==> src/rtl/reset_sequencer.sv <==
// Power-up / recovery sequencer: synchronises clock-generator lock flags, times the
// PHY hardware reset, then releases the clkIn-domain logic reset and counts lock losses.
module reset_sequencer #(
   parameter int NUM_LOCKS          = 2,
   parameter int SYNC_STAGES        = 2,
   parameter int LOCK_STABLE_CYCLES = 1024,
   parameter int PHY_RST_CYCLES     = 1250000,
   parameter int PHY_WAKE_CYCLES    = 12500
) (
   input  logic                 clkIn,
   input  logic                 rstIn,
   input  logic [NUM_LOCKS-1:0] lockedIn,
   input  logic                 phyRstReqIn,
   output logic                 phyRstBOut,
   output logic                 rstOut,
   output logic                 readyOut,
   output logic [2:0]           stateOut,
   output logic [7:0]           lockLossCntOut
);

   typedef enum logic [2:0] {
      RESET     = 3'd0,
      WAIT_LOCK = 3'd1,
      PHY_RST   = 3'd2,
      PHY_WAKE  = 3'd3,
      RUN       = 3'd4
   } stateT;

   localparam int MAX_A   = (LOCK_STABLE_CYCLES > PHY_RST_CYCLES) ? LOCK_STABLE_CYCLES : PHY_RST_CYCLES;
   localparam int MAX_CYC = (MAX_A > PHY_WAKE_CYCLES) ? MAX_A : PHY_WAKE_CYCLES;
   localparam int CNT_W   = $clog2(MAX_CYC) + 1;

   localparam logic [CNT_W-1:0] CNT_ONE     = CNT_W'(1);
   localparam logic [CNT_W-1:0] STABLE_LAST = CNT_W'(LOCK_STABLE_CYCLES - 1);
   localparam logic [CNT_W-1:0] PHYRST_LAST = CNT_W'(PHY_RST_CYCLES - 1);
   localparam logic [CNT_W-1:0] WAKE_LAST   = CNT_W'(PHY_WAKE_CYCLES - 1);

   // Saturating 8-bit increment for the debug lock-loss counter.
   function automatic logic [7:0] satInc(input logic [7:0] v);
      return (v == 8'hFF) ? v : v + 8'd1;
   endfunction

   logic [NUM_LOCKS-1:0] syncR [SYNC_STAGES];
   logic                 allLockedS;
   stateT                stateR;
   stateT                stateNxtS;
   logic [CNT_W-1:0]     cntR;
   logic [CNT_W-1:0]     cntNxtS;
   logic                 lossS;
   logic [7:0]           lossCntR;
   logic                 phyRstBR;
   logic                 rstR;
   logic                 readyR;
   logic                 phyRstBNxtS;
   logic                 rstNxtS;
   logic                 readyNxtS;

   // Lock-flag synchroniser chains, one stage per row, all lock bits in parallel.
   always_ff @(posedge clkIn) begin
      if (rstIn) begin
         for (int i = 0; i < SYNC_STAGES; i++) begin
            syncR[i] <= '0;
         end
      end else begin
         syncR[0] <= lockedIn;
         for (int i = 1; i < SYNC_STAGES; i++) begin
            syncR[i] <= syncR[i-1];
         end
      end
   end

   assign allLockedS = &syncR[SYNC_STAGES-1];

   // Next-state, shared counter and lock-loss detection.
   always_comb begin
      stateNxtS = stateR;
      cntNxtS   = '0;
      lossS     = 1'b0;
      case (stateR)
         RESET: begin
            stateNxtS = WAIT_LOCK;
         end
         WAIT_LOCK: begin
            if (!allLockedS) begin
               cntNxtS = '0;
            end else if (cntR == STABLE_LAST) begin
               stateNxtS = PHY_RST;
            end else begin
               cntNxtS = cntR + CNT_ONE;
            end
         end
         PHY_RST: begin
            if (!allLockedS) begin
               lossS     = 1'b1;
               stateNxtS = WAIT_LOCK;
            end else if (cntR == PHYRST_LAST) begin
               stateNxtS = PHY_WAKE;
            end else begin
               cntNxtS = cntR + CNT_ONE;
            end
         end
         PHY_WAKE: begin
            if (!allLockedS) begin
               lossS     = 1'b1;
               stateNxtS = WAIT_LOCK;
            end else if (cntR == WAKE_LAST) begin
               stateNxtS = RUN;
            end else begin
               cntNxtS = cntR + CNT_ONE;
            end
         end
         RUN: begin
            // Lock loss wins over a simultaneous software re-reset request.
            if (!allLockedS) begin
               lossS     = 1'b1;
               stateNxtS = WAIT_LOCK;
            end else if (phyRstReqIn) begin
               stateNxtS = PHY_RST;
            end else begin
               stateNxtS = RUN;
            end
         end
         default: begin
            stateNxtS = RESET;
         end
      endcase
   end

   // Output decode from the next state so outputs move on the same edge as stateOut.
   always_comb begin
      phyRstBNxtS = 1'b0;
      rstNxtS     = 1'b1;
      readyNxtS   = 1'b0;
      case (stateNxtS)
         PHY_WAKE: begin
            phyRstBNxtS = 1'b1;
         end
         RUN: begin
            phyRstBNxtS = 1'b1;
            rstNxtS     = 1'b0;
            readyNxtS   = 1'b1;
         end
         default: begin
            phyRstBNxtS = 1'b0;
         end
      endcase
   end

   // State, counter, lock-loss count and registered outputs.
   always_ff @(posedge clkIn) begin
      if (rstIn) begin
         stateR   <= RESET;
         cntR     <= '0;
         lossCntR <= 8'd0;
         phyRstBR <= 1'b0;
         rstR     <= 1'b1;
         readyR   <= 1'b0;
      end else begin
         stateR   <= stateNxtS;
         cntR     <= cntNxtS;
         lossCntR <= lossS ? satInc(lossCntR) : lossCntR;
         phyRstBR <= phyRstBNxtS;
         rstR     <= rstNxtS;
         readyR   <= readyNxtS;
      end
   end

   assign stateOut       = stateR;
   assign lockLossCntOut = lossCntR;
   assign phyRstBOut     = phyRstBR;
   assign rstOut         = rstR;
   assign readyOut       = readyR;

endmodule
==> config.mk <==
export PLATFORM = ihp-sg13g2
export DESIGN_NAME = reset_sequencer
export DESIGN_NICKNAME = d
export VERILOG_FILES = /design/src/rtl/reset_sequencer.sv
export SDC_FILE = /design/constraint.sdc
export NUM_CORES = 1
export LEC_CHECK = 0
export BUFFER_PORTS_ARGS = -buffer_cell sg13g2_buf_2
export CAP_MARGIN = 20
export CORE_MARGIN = 20
export CORE_UTILIZATION = 40
export DETAILED_ROUTE_END_ITERATION = 8
export PLACE_DENSITY_LB_ADDON = 0.08
export SLEW_MARGIN = 10
export SYNTH_ARGS = -nofsm -noshare
export SYNTH_HDL_FRONTEND = slang
export SYNTH_SLANG_ARGS = --single-unit
export TNS_END_PERCENT = 100
==> constraint.sdc <==
create_clock -name clkIn -period 2.4 [get_ports clkIn]
set_input_delay 0.24 -clock clkIn [delete_from_list [all_inputs] [get_ports clkIn]]
set_output_delay 0.24 -clock clkIn [all_outputs]
set_load 0.01 [all_outputs]
==> reports/qor.yml, run 1 <==
layout:
  n_antenna_cell: 0
  nNetsFinal: 278
  drive_above_1_share: 0.114
  fin_util: 0.485
  design_area_sq_um: 4120
  area_growth_pct: 16.0
  layout_common_cells: "dfrbpq_1 (39), tiehi (39), nor2_1 (38), xor2_1 (18), buf_2 (18)"
logic_synthesis:
  ys_types: 27
  yosys_register_bits: 39
  synth_warnings: 1
  synth-compound-area-share: 0.0409
  synth-seq-area-share: 0.539
  yosys.area.top_type: "dfrbpq_1"
  synthTopCellsByArea: "dfrbpq_1 (54%), nor2_1 (7.8%), xor2_1 (7.4%)"
  avgSynthCellArea_sq_um: 17.2
  yosys.area_share.xor_xnor: 0.106
  synth_comb_area_leader: "simple AND/OR/NAND/NOR gates"
  post-synth-top-area-fraction: 0.539
  netlist_area_sq_um: 3550
  synth_cells: 206
  synth-simple-area-share: 0.290
  synth.area.mux_share: 0
global_routing:
  overflow: 0
  grt_usage: 0.0451
  antenna_found_initial: 0
  grt_first_pass_wirelength_um: 8850
  grt_pass1_vias: 1510
  grt_max_degree: 9
place:
  place_ws_ns: 0.978
  place_hpwl_um: 4120
  port_buffers: 18
  dpl_cell_area_sq_um: 3980
  gp_congestion: 0.485
timing:
  finalClockSkew_ns: 0.00613
  rsz0062_at_grt: "false"
  drv_fanout: 0
  worst_slew_pin_slew_ns: 0.420
  drv_slew: 0
  setup_violations: 0
  slew-limit-headroom: 0.832
  period_share: 0.601
  setup_tns_ns: 0
  period_needed_ns: 1.44
  final_hold_viol_count: 0
  whs_ns: 0.159
  fmax_mhz: 694
  worst_slack_ns: 0.958
worst_setup_path:
  cpMostUsedCell: "nand4_1"
  reg2regPathDepth: 6
  r2r_slack_ns: 0.96
  crit_fanout: 6
  criticalPathCategory: "register to register"
  reg2reg_from: "cntR[2]$_SDFF_PP0_"
  slowest_delay_ns: 0.30
  crit_path_start: "cntR[2]$_SDFF_PP0_"
  critPathLaunchType: "register"
  worst-path-stages: 6
  critPathTopFamily: "simple AND/OR/NAND/NOR gates"
  path_cells: "and4_1 -> nand4_1 -> nor2_2 -> nand4_1 -> xor2_1 -> nor2_1"
  critPathArrivalTime_ns: 1.55
  critPathSlowestCell: "nand4_1"
  cp-end-kind: "register"
  crit_end: "cntR[21]$_SDFF_PP0_"
  cp.buffers_inverters: 0
  reg2reg_to: "cntR[21]$_SDFF_PP0_"
  crit_required_ns: 2.51
power:
  leakagePower_nw: 283
  ir_drop_uv: 2130
  powerDensity_nw_per_um2: 287
clocking:
  cts_max_level: 3
  numCtsBuffers: 9
  clock_path_buffers: 2
  postCtsHoldBufs: 0
  cts_root_buf: "buf_4"
  clk_pin_slew_worst_paths_ns: 0.04
  cts_tree: "done"
  post-cts-setup-buffers: 0
  cts.repair.resized: 0
  cts.sinks: 39
  clkLatencyLatePin_ns: 0.23
route:
  routedWlPerCell_um: 19.5
  route.detailed.drc: 0
  drtPass1Iterations: 4
  first_iter_violations: 55
  drt_wl_total_um: 5310
  ant_nets: 0
  vias_per_cell: 5.26
  via_count: 1432
floorplanning:
  core_area_sq_um: 8490
  rows: 24
  die_x_um: 134
  nWellTaps: 0
  die_area_sq_um: 18000
  ioPinCount: 19
  initial_utilization: 0.418
  die_h_um: 134
hold_path:
  worstHoldPathType: "input port to register"
status:
  status: "completed"
job:
  drv_cap: 0
[cells by family (layout without fill, tap and decap cells)]
logic type             after synthesis  in the layout
AO/OA/AOI/OAI                       14             14
XOR/XNOR                            26             26
buffers and inverters               12             40
flip-flops                          39             39
other                                1             39
AND/OR/NAND/NOR                    114            114
[worst min-delay path by stage]
stage,from,to,slack [ns],cells after the start
floorplan,syncR[0][0]$_SDFF_PP0_,syncR[0][2]$_SDFF_PP0_,0.25,1
global placement,syncR[0][0]$_SDFF_PP0_,syncR[0][2]$_SDFF_PP0_,0.25,1
detailed placement,syncR[0][0]$_SDFF_PP0_,syncR[0][2]$_SDFF_PP0_,0.26,1
CTS,lockedIn[0],syncR[0][0]$_SDFF_PP0_,0.15,2
global route,lockedIn[0],syncR[0][0]$_SDFF_PP0_,0.13,2
finish,lockedIn[0],syncR[0][0]$_SDFF_PP0_,0.16,2
[area by class of cell]
cell class | instances | area, sq um
flip-flops and latches | 39 | 1910
inverters | 8 | 43.5
clock buffers | 9 | 131
fillers | 516 | 4380
repair buffers | 22 | 192
tie cells | 39 | 283
multi-input cells | 154 | 1550
clock inverters | 1 | 5.44
[synthesized netlist by cell type, drive strengths merged]
cell type  count
and3           5
and4           4
xnor2          8
nand3         10
nand4          7
buf            4
inv            8
and2           7
nand3b         3
nor3           8
dfrbpq        39
nor2b          6
or4            4
nor4           1
nor2          40
nand2b         2
o21ai          6
tiehi          1
a221oi         3
a22oi          1
a21oi          4
xor2          18
nand2         17
[sequential cells by signal, summed over array words and instances (netlist names)]
register / flops
cntR: 22
readyOut: 1
stateOut: 2
phyRstBOut: 1
lockLossCntOut: 8
rstOut: 1
syncR: 4
[metal layers]
layer,track usage,wire (um),vias to the layer above
Metal5,0,0,-
Metal4,0,29,0
Metal3,0.0744,2490,6
Metal2,0.111,2780,607
Metal1,-,-,819
[worst reg2reg max path, stage delays in order (launching register included)]
cell and delay (ns):
dfrbpq_1 0.23, and4_1 0.28, nand4_1 0.30, nor2_2 0.20, nand4_1 0.16, xor2_1 0.12
nor2_1 0.05
[where the power goes]
part           internal (mW)  total [mW]  switching [mW]
clock network          0.139       0.284           0.145
registers              0.878       0.880         0.00152
logic                0.00479      0.0178          0.0130
total                   1.02        1.18           0.159
[through the flow]
stage | total power, mW | instances
final | 1.18 | 272
after global routing | 1.21 | 272
after CTS | 1.19 | 272
after detailed placement | 0.907 | 262
after global placement | 0.907 | 262
after floorplan | 0.901 | 244
(Power assumes the default switching activity.)
==> run 2: changes to the inputs <==
clock period = 1.3 ns   (was 2.4 ns; I/O delays follow)
==> run 2 against run 1 <==
  * Sequential share of layout area decreased by 2.0 points
  * Non-clock buffer count increased by 20
  * Sequential cell count is the same
  * Final cell count grew 7.4%
  * Global-route usage about the same
  * First-iteration DRC count increased by 65%
  * Utilization is 2.3 points higher
  * Clock skew shrank 0.0017 ns
  * Sequential power increased by 84%
  * Largest cell class unchanged
==> reports/qor.yml, run 2 (synthesized netlist as in run 1, its figures left out) <==
status:
  status: "completed"
hold_path:
  whs_path_depth: 2  # unchanged
  whs_endpoint: "syncR[0][0]$_SDFF_PP0_"
  worstHoldPathType: "input port to register"
  hp-start: "lockedIn[0]"
worst_setup_path:
  criticalPathCategory: "register to register"
  critPathLaunchType: "register"
  reg2regPathDepth: 7  # +1
  crit_required_ns: 1.40  # -1.11 ns
  reg2reg_to: "phyRstBOut$_SDFF_PP0_"
  reg2reg_from: "cntR[21]$_SDFF_PP0_"
  cp.buffers_inverters: 1  # +1
  r2r_slack_ns: 0.1  # -0.86 ns
  critPathTopFamily: "simple AND/OR/NAND/NOR gates"
  path_cells: "nor4_2 -> nand2_2 -> buf_1 -> or4_1 -> nand4_1 -> a22oi_1 -> o21ai_1"
  cp-end-kind: "register"
  slowest_delay_ns: 0.25  # -0.05 ns
  critPathArrivalTime_ns: 1.30  # -0.25 ns
  critPathSlowestCell: "or4_1"
  crit_fanout: 4  # -2
floorplanning:
  core_area_sq_um: 8490  # unchanged
  rows: 24  # unchanged
  die_h_um: 134  # unchanged
  nWellTaps: 0  # unchanged
  ioPinCount: 19  # unchanged
  initial_utilization: 0.418  # unchanged
  die_area_sq_um: 18000  # unchanged
  die_x_um: 134  # unchanged
timing:
  period_needed_ns: 1.20  # -0.239 ns
  fmax_mhz: 831  # +20%
  setup_violations: 0  # unchanged
  final_hold_viol_count: 0  # unchanged
  drv_slew: 0  # unchanged
  period_share: 0.926  # +0.325
  finalClockSkew_ns: 0.00440  # -0.00173 ns
  drv_fanout: 0  # unchanged
  whs_ns: 0.0523  # -0.107 ns
  rsz0062_at_grt: "true"
  setup_tns_ns: 0  # unchanged
  slew-limit-headroom: 0.915  # +0.0826
  worst_slew_pin_slew_ns: 0.213  # -0.207 ns
place:
  gp_congestion: 0.485  # about the same
  place_hpwl_um: 4360  # +5.8%
  dpl_cell_area_sq_um: 4110  # +3.3%
  port_buffers: 18  # unchanged
clocking:
  cts_tree: "done"
  cts_max_level: 3  # unchanged
  cts.sinks: 39  # unchanged
  numCtsBuffers: 9  # unchanged
  cts_root_buf: "buf_4"
  postCtsHoldBufs: 0  # unchanged
  clkLatencyLatePin_ns: 0.23  # about the same
  clock_path_buffers: 2  # unchanged
  clk_pin_slew_worst_paths_ns: 0.04  # about the same
layout:
  design_area_sq_um: 4310  # +4.7%
  fin_util: 0.507  # +0.0229
  drive_above_1_share: 0.147  # +0.0333
  n_antenna_cell: 0  # unchanged
  largest_reg_flops: 22  # unchanged
  fillers: 505  # -2.1%
  layout_common_cells: "tiehi (39), nor2_1 (38), dfrbpq_1 (37), buf_1 (22), buf_2 (20)"
  top_register: "cntR"
  layout_commonest_cell: "tiehi"
  area_growth_pct: 21.5
  nNetsFinal: 298  # +7.2%
global_routing:
  top_usage_layer: "Metal2"
  overflow: 0  # unchanged
  grt_usage: 0.0454  # +0.000286
  grt_util_metal3: 0.0758  # +0.00139
  grt_pass1_vias: 1531  # +1.4%
  grt_use_metal4: 0  # unchanged
  grt_first_pass_wirelength_um: 8810  # -0.41%
  antenna_found_initial: 0  # unchanged
  grt_max_degree: 9  # unchanged
  use_metal2: 0.110  # -0.000533
job:
  drv_cap: 0  # unchanged
power:
  internal_power_mw: 1.89  # +85%
  switchingPower_mw: 0.286  # +79%
  sw_frac_of_total: 0.132  # -0.00334
  leakagePower_nw: 272  # -3.9%
  clkPwrFrac: 0.237  # -0.003
  power_mw: 2.17  # +84%
  ir_drop_uv: 4990  # +130%
  pwr-share-seq: 0.748  # +0.003
  powerDensity_nw_per_um2: 504  # +76%
  combPwrFrac: 0.015  # about the same
route:
  wl_metal3_um: 2640  # +5.8%
  drt_wl_total_um: 5590  # +5.3%
  metal4WireLength_um: 62  # +110%
  wl_metal2_um: 2890  # +3.8%
  routedWlPerCell_um: 19.1  # -1.9%
  drtPass1Iterations: 4  # unchanged
  first_iter_violations: 91  # +65%
  vias_per_cell: 5.20  # -1.2%
  via_count: 1519  # +6.1%
  route.detailed.drc: 0  # unchanged
  ant_nets: 0  # unchanged
run 2: changes by cell type in the layout (fill, tap and decap cells not counted), moves of 2 or more:
cell / before / now
dfrbpq_1: 39 / 37
nor3_1: 8 / 5
nor3_2: 0 / 3
dfrbpq_2: 0 / 2
buf_2: 18 / 20
buf_1: 4 / 22
and2_1: 6 / 4
and2_2: 1 / 3
run 2: worst max path at each step:
stage                                    from               endpoint  slack (ns)  cells past startpoint
after floorplan            cntR[2]$_SDFF_PP0_    cntR[21]$_SDFF_PP0_        0.06                      7
after global placement    cntR[18]$_SDFF_PP0_  phyRstBOut$_SDFF_PP0_        0.07                      7
after detailed placement   cntR[1]$_SDFF_PP0_  phyRstBOut$_SDFF_PP0_        0.03                      6
after CTS                  cntR[1]$_SDFF_PP0_  phyRstBOut$_SDFF_PP0_        0.01                      6
after global routing       cntR[8]$_SDFF_PP0_    cntR[19]$_SDFF_PP0_      -0.007                      7
final                     cntR[21]$_SDFF_PP0_  phyRstBOut$_SDFF_PP0_         0.1                      7
run 2: timing repair:
item,CTS,global route
resized for setup,0,12
setup buffers,0,2
endpoints found under the setup margin,0,16
run 2: power by group through the flow:
stage | sequential [mW] | clock (mW) | combinational (mW)
after floorplan | 1.64 | 0 | 0.0208
after global placement | 1.64 | 0 | 0.0313
after detailed placement | 1.64 | 0 | 0.0313
after CTS | 1.62 | 0.543 | 0.0312
after global routing | 1.62 | 0.572 | 0.0373
final | 1.62 | 0.516 | 0.0322
run 2: final cells by class:
type / count / area [sq um] / share of cell area
inverter: 8 / 43.5 / 0.0101
clock buffer: 9 / 131 / 0.0303
multi-input combinational: 154 / 1590 / 0.369
timing repair buffer: 42 / 341 / 0.0792
clock inverter: 1 / 5.44 / 0.00126
tie: 39 / 283 / 0.0657
sequential: 39 / 1910 / 0.444
run 2: per-layer routing:
layer | share of wire | up-vias
Metal1 | - | 862
Metal2 | 0.52 | 638
Metal3 | 0.47 | 19
Metal4 | 0.011 | 0
Metal5 | 0 | -
run 2: through the flow:
step | instances | worst slack (ns)
2_1_floorplan | 244 | 0.0597
3_3_place_gp | 280 | 0.0730
3_5_place_dp | 280 | 0.0299
4_1_cts | 290 | 0.0138
5_1_grt | 292 | -0.00696
6_report | 292 | 0.0968
==> run 3: changes to the inputs <==
SETUP_SLACK_MARGIN = 0.4   (was default)
==> run 3 against run 2 <==
  * Die area unchanged
  * Via count up 5.8%
  * Combinational power up 9.9%
  * Largest cell class unchanged
  * Utilization up 4.2 points
  * Clock skew up 0.0035 ns
  * Highest routed layer is now Metal5
==> reports/qor.yml, run 3 (synthesized netlist as in run 1, its figures left out) <==
timing:
  setup_tns_ns: 0  # unchanged
  final_hold_viol_count: 0  # unchanged
  slew-limit-headroom: 0.918  # +0.00275
  rsz0062_at_grt: "true"
  drv_slew: 0  # unchanged
  fmax_mhz: 838  # +0.80%
  drv_fanout: 0  # unchanged
  worst_slew_pin_slew_ns: 0.206  # -0.00689 ns
  finalClockSkew_ns: 0.00789  # +0.00349 ns
  period_share: 0.918  # -0.00733
  setup_violations: 0  # unchanged
  period_needed_ns: 1.19  # -0.00953 ns
clocking:
  cts_root_buf: "buf_4"
  cts_tree: "done"
  postCtsHoldBufs: 0  # unchanged
  numCtsBuffers: 9  # unchanged
  cts.sinks: 39  # unchanged
  clock_path_buffers: 2  # unchanged
  clkLatencyLatePin_ns: 0.23  # about the same
  cts_max_level: 3  # unchanged
  clk_pin_slew_worst_paths_ns: 0.04  # about the same
route:
  ant_nets: 0  # unchanged
  vias_per_cell: 5.05  # -2.9%
  drtPass1Iterations: 4  # unchanged
  routedWlPerCell_um: 18.5  # -3.3%
  drt_wl_total_um: 5890  # +5.3%
  via_count: 1607  # +5.8%
  route.detailed.drc: 0  # unchanged
  first_iter_violations: 48  # -47%
worst_setup_path:
  critPathArrivalTime_ns: 1.29  # about the same
  crit_required_ns: 1.39  # about the same
  critPathSlowestCell: "and4_2"
  criticalPathCategory: "register to register"
  critPathTopFamily: "simple AND/OR/NAND/NOR gates"
  cp.buffers_inverters: 0  # -1
  crit_fanout: 3  # -1
  critPathLaunchType: "register"
  slowest_delay_ns: 0.22  # -0.03 ns
  path_cells: "and4_2 -> nand4_1 -> nor3_2 -> a221oi_1 -> nand2b_1 -> o21ai_1"
  cp-end-kind: "register"
layout:
  largest_reg_flops: 22  # unchanged
  layout_commonest_cell: "tiehi"
  nNetsFinal: 318  # +6.7%
  fin_cells: 318  # +8.9%
  n_antenna_cell: 0  # unchanged
  layout_common_cells: "tiehi (39), buf_1 (35), nor2_1 (34), buf_2 (29), dfrbpq_2 (22)"
  top_register: "cntR"
  area_growth_pct: 31.5
  drive_above_1_share: 0.280  # +0.133
global_routing:
  grt_first_pass_wirelength_um: 9770  # +11%
  grt_max_degree: 9  # unchanged
  antenna_found_initial: 0  # unchanged
  grt_pass1_vias: 1706  # +11%
  overflow: 0  # unchanged
  grt_usage: 0.0489  # +0.00349
job:
  drv_cap: 0  # unchanged
floorplanning:
  initial_utilization: 0.418  # unchanged
  die_area_sq_um: 18000  # unchanged
  core_area_sq_um: 8490  # unchanged
  rows: 24  # unchanged
  die_x_um: 134  # unchanged
  ioPinCount: 19  # unchanged
  nWellTaps: 0  # unchanged
  die_h_um: 134  # unchanged
place:
  place_hpwl_um: 4210  # -3.4%
  dp.cells: 269  # -3.9%
  gp_congestion: 0.472  # -2.6%
  port_buffers: 18  # unchanged
power:
  sw_frac_of_total: 0.137  # +0.00542
  leakagePower_nw: 257  # -5.6%
  clkPwrFrac: 0.261  # +0.024
  power_mw: 2.25  # +3.6%
  ir_drop_uv: 4020  # -19%
  powerDensity_nw_per_um2: 482  # -4.3%
  combPwrFrac: 0.016  # about the same
  switchingPower_mw: 0.308  # +7.9%
  internal_power_mw: 1.94  # +3.0%
  pwr-share-seq: 0.723  # -0.025
hold_path:
  worstHoldPathType: "input port to register"
status:
  status: "completed"
run 3: changes by cell type in the layout (fill, tap and decap cells not counted), moves of 3 or more:
cell and change:
dfrbpq_1 -20, buf_2 +9, nand2_2 +7, nor2_1 -4
nor2_2 +4, buf_1 +13, nand2_1 -7, dfrbpq_2 +20
buf_8 +3
run 3: repair_timing:
action	CTS	global route
gates resized for setup	37	9
setup endpoints to repair	32	35
pin swaps	26	12
setup buffers	30	3
run 3: worst register-to-register path, delay by kind of cell, from the launching register on:
| kind | cells | stage delay, ns |
|---|---|---|
| DFF | 1 | 0.19 |
| and+or+nand+nor | 4 | 0.67 |
| AOI/OAI and AO/OA | 2 | 0.20 |
run 3: path summary, 6_finish.rpt:
kind	end	start	slack, ns	cells past startpoint
worst max-delay path	phyRstBOut$_SDFF_PP0_	cntR[3]$_SDFF_PP0_	0.11	6
worst min-delay path	syncR[0][1]$_SDFF_PP0_	lockedIn[1]	0.05	2
worst max register to register	phyRstBOut$_SDFF_PP0_	cntR[3]$_SDFF_PP0_	0.11	6
worst min register to register	syncR[0][3]$_SDFF_PP0_	syncR[0][1]$_SDFF_PP0_	0.26	1
run 3: metal layers:
layer   track usage  routed length, um
Metal2        0.123               3190
Metal3       0.0782               2610
Metal4            0                 89
Metal5            0                  1
run 3: per-stage QoR:
stage | cell area, sq um | hold WS, ns | util | setup slack (ns)
3_3_place_gp | 4090 | 0.254 | 0.482 | 0.0332
5_1_grt | 4660 | 0.0327 | 0.549 | 0.0277
3_5_place_dp | 4090 | 0.254 | 0.482 | 0.0407
6_report | 4660 | 0.0512 | 0.549 | 0.106
4_1_cts | 4620 | 0.0421 | 0.544 | 0.112
2_1_floorplan | 3890 | 0.183 | - | 0.122
run 3: power groups by stage:
stage / Clock, mW / Sequential (mW) / Combinational, mW
after floorplan: 0 / 1.65 / 0.0215
after global placement: 0 / 1.65 / 0.0318
after detailed placement: 0 / 1.65 / 0.0319
after CTS: 0.612 / 1.63 / 0.0339
after global routing: 0.662 / 1.62 / 0.0409
final: 0.588 / 1.63 / 0.0354
run 3: layout make-up:
| class | count | area (sq um) |
|---|---|---|
| Multi-Input combinational cell | 154 | 1640 |
| Clock inverter | 1 | 5.44 |
| Sequential cell | 39 | 1950 |
| Timing Repair Buffer | 62 | 559 |
| Fill cell | 493 | 3830 |
| Tie cell | 39 | 283 |
| Inverter | 8 | 49.0 |
| Clock buffer | 15 | 174 |
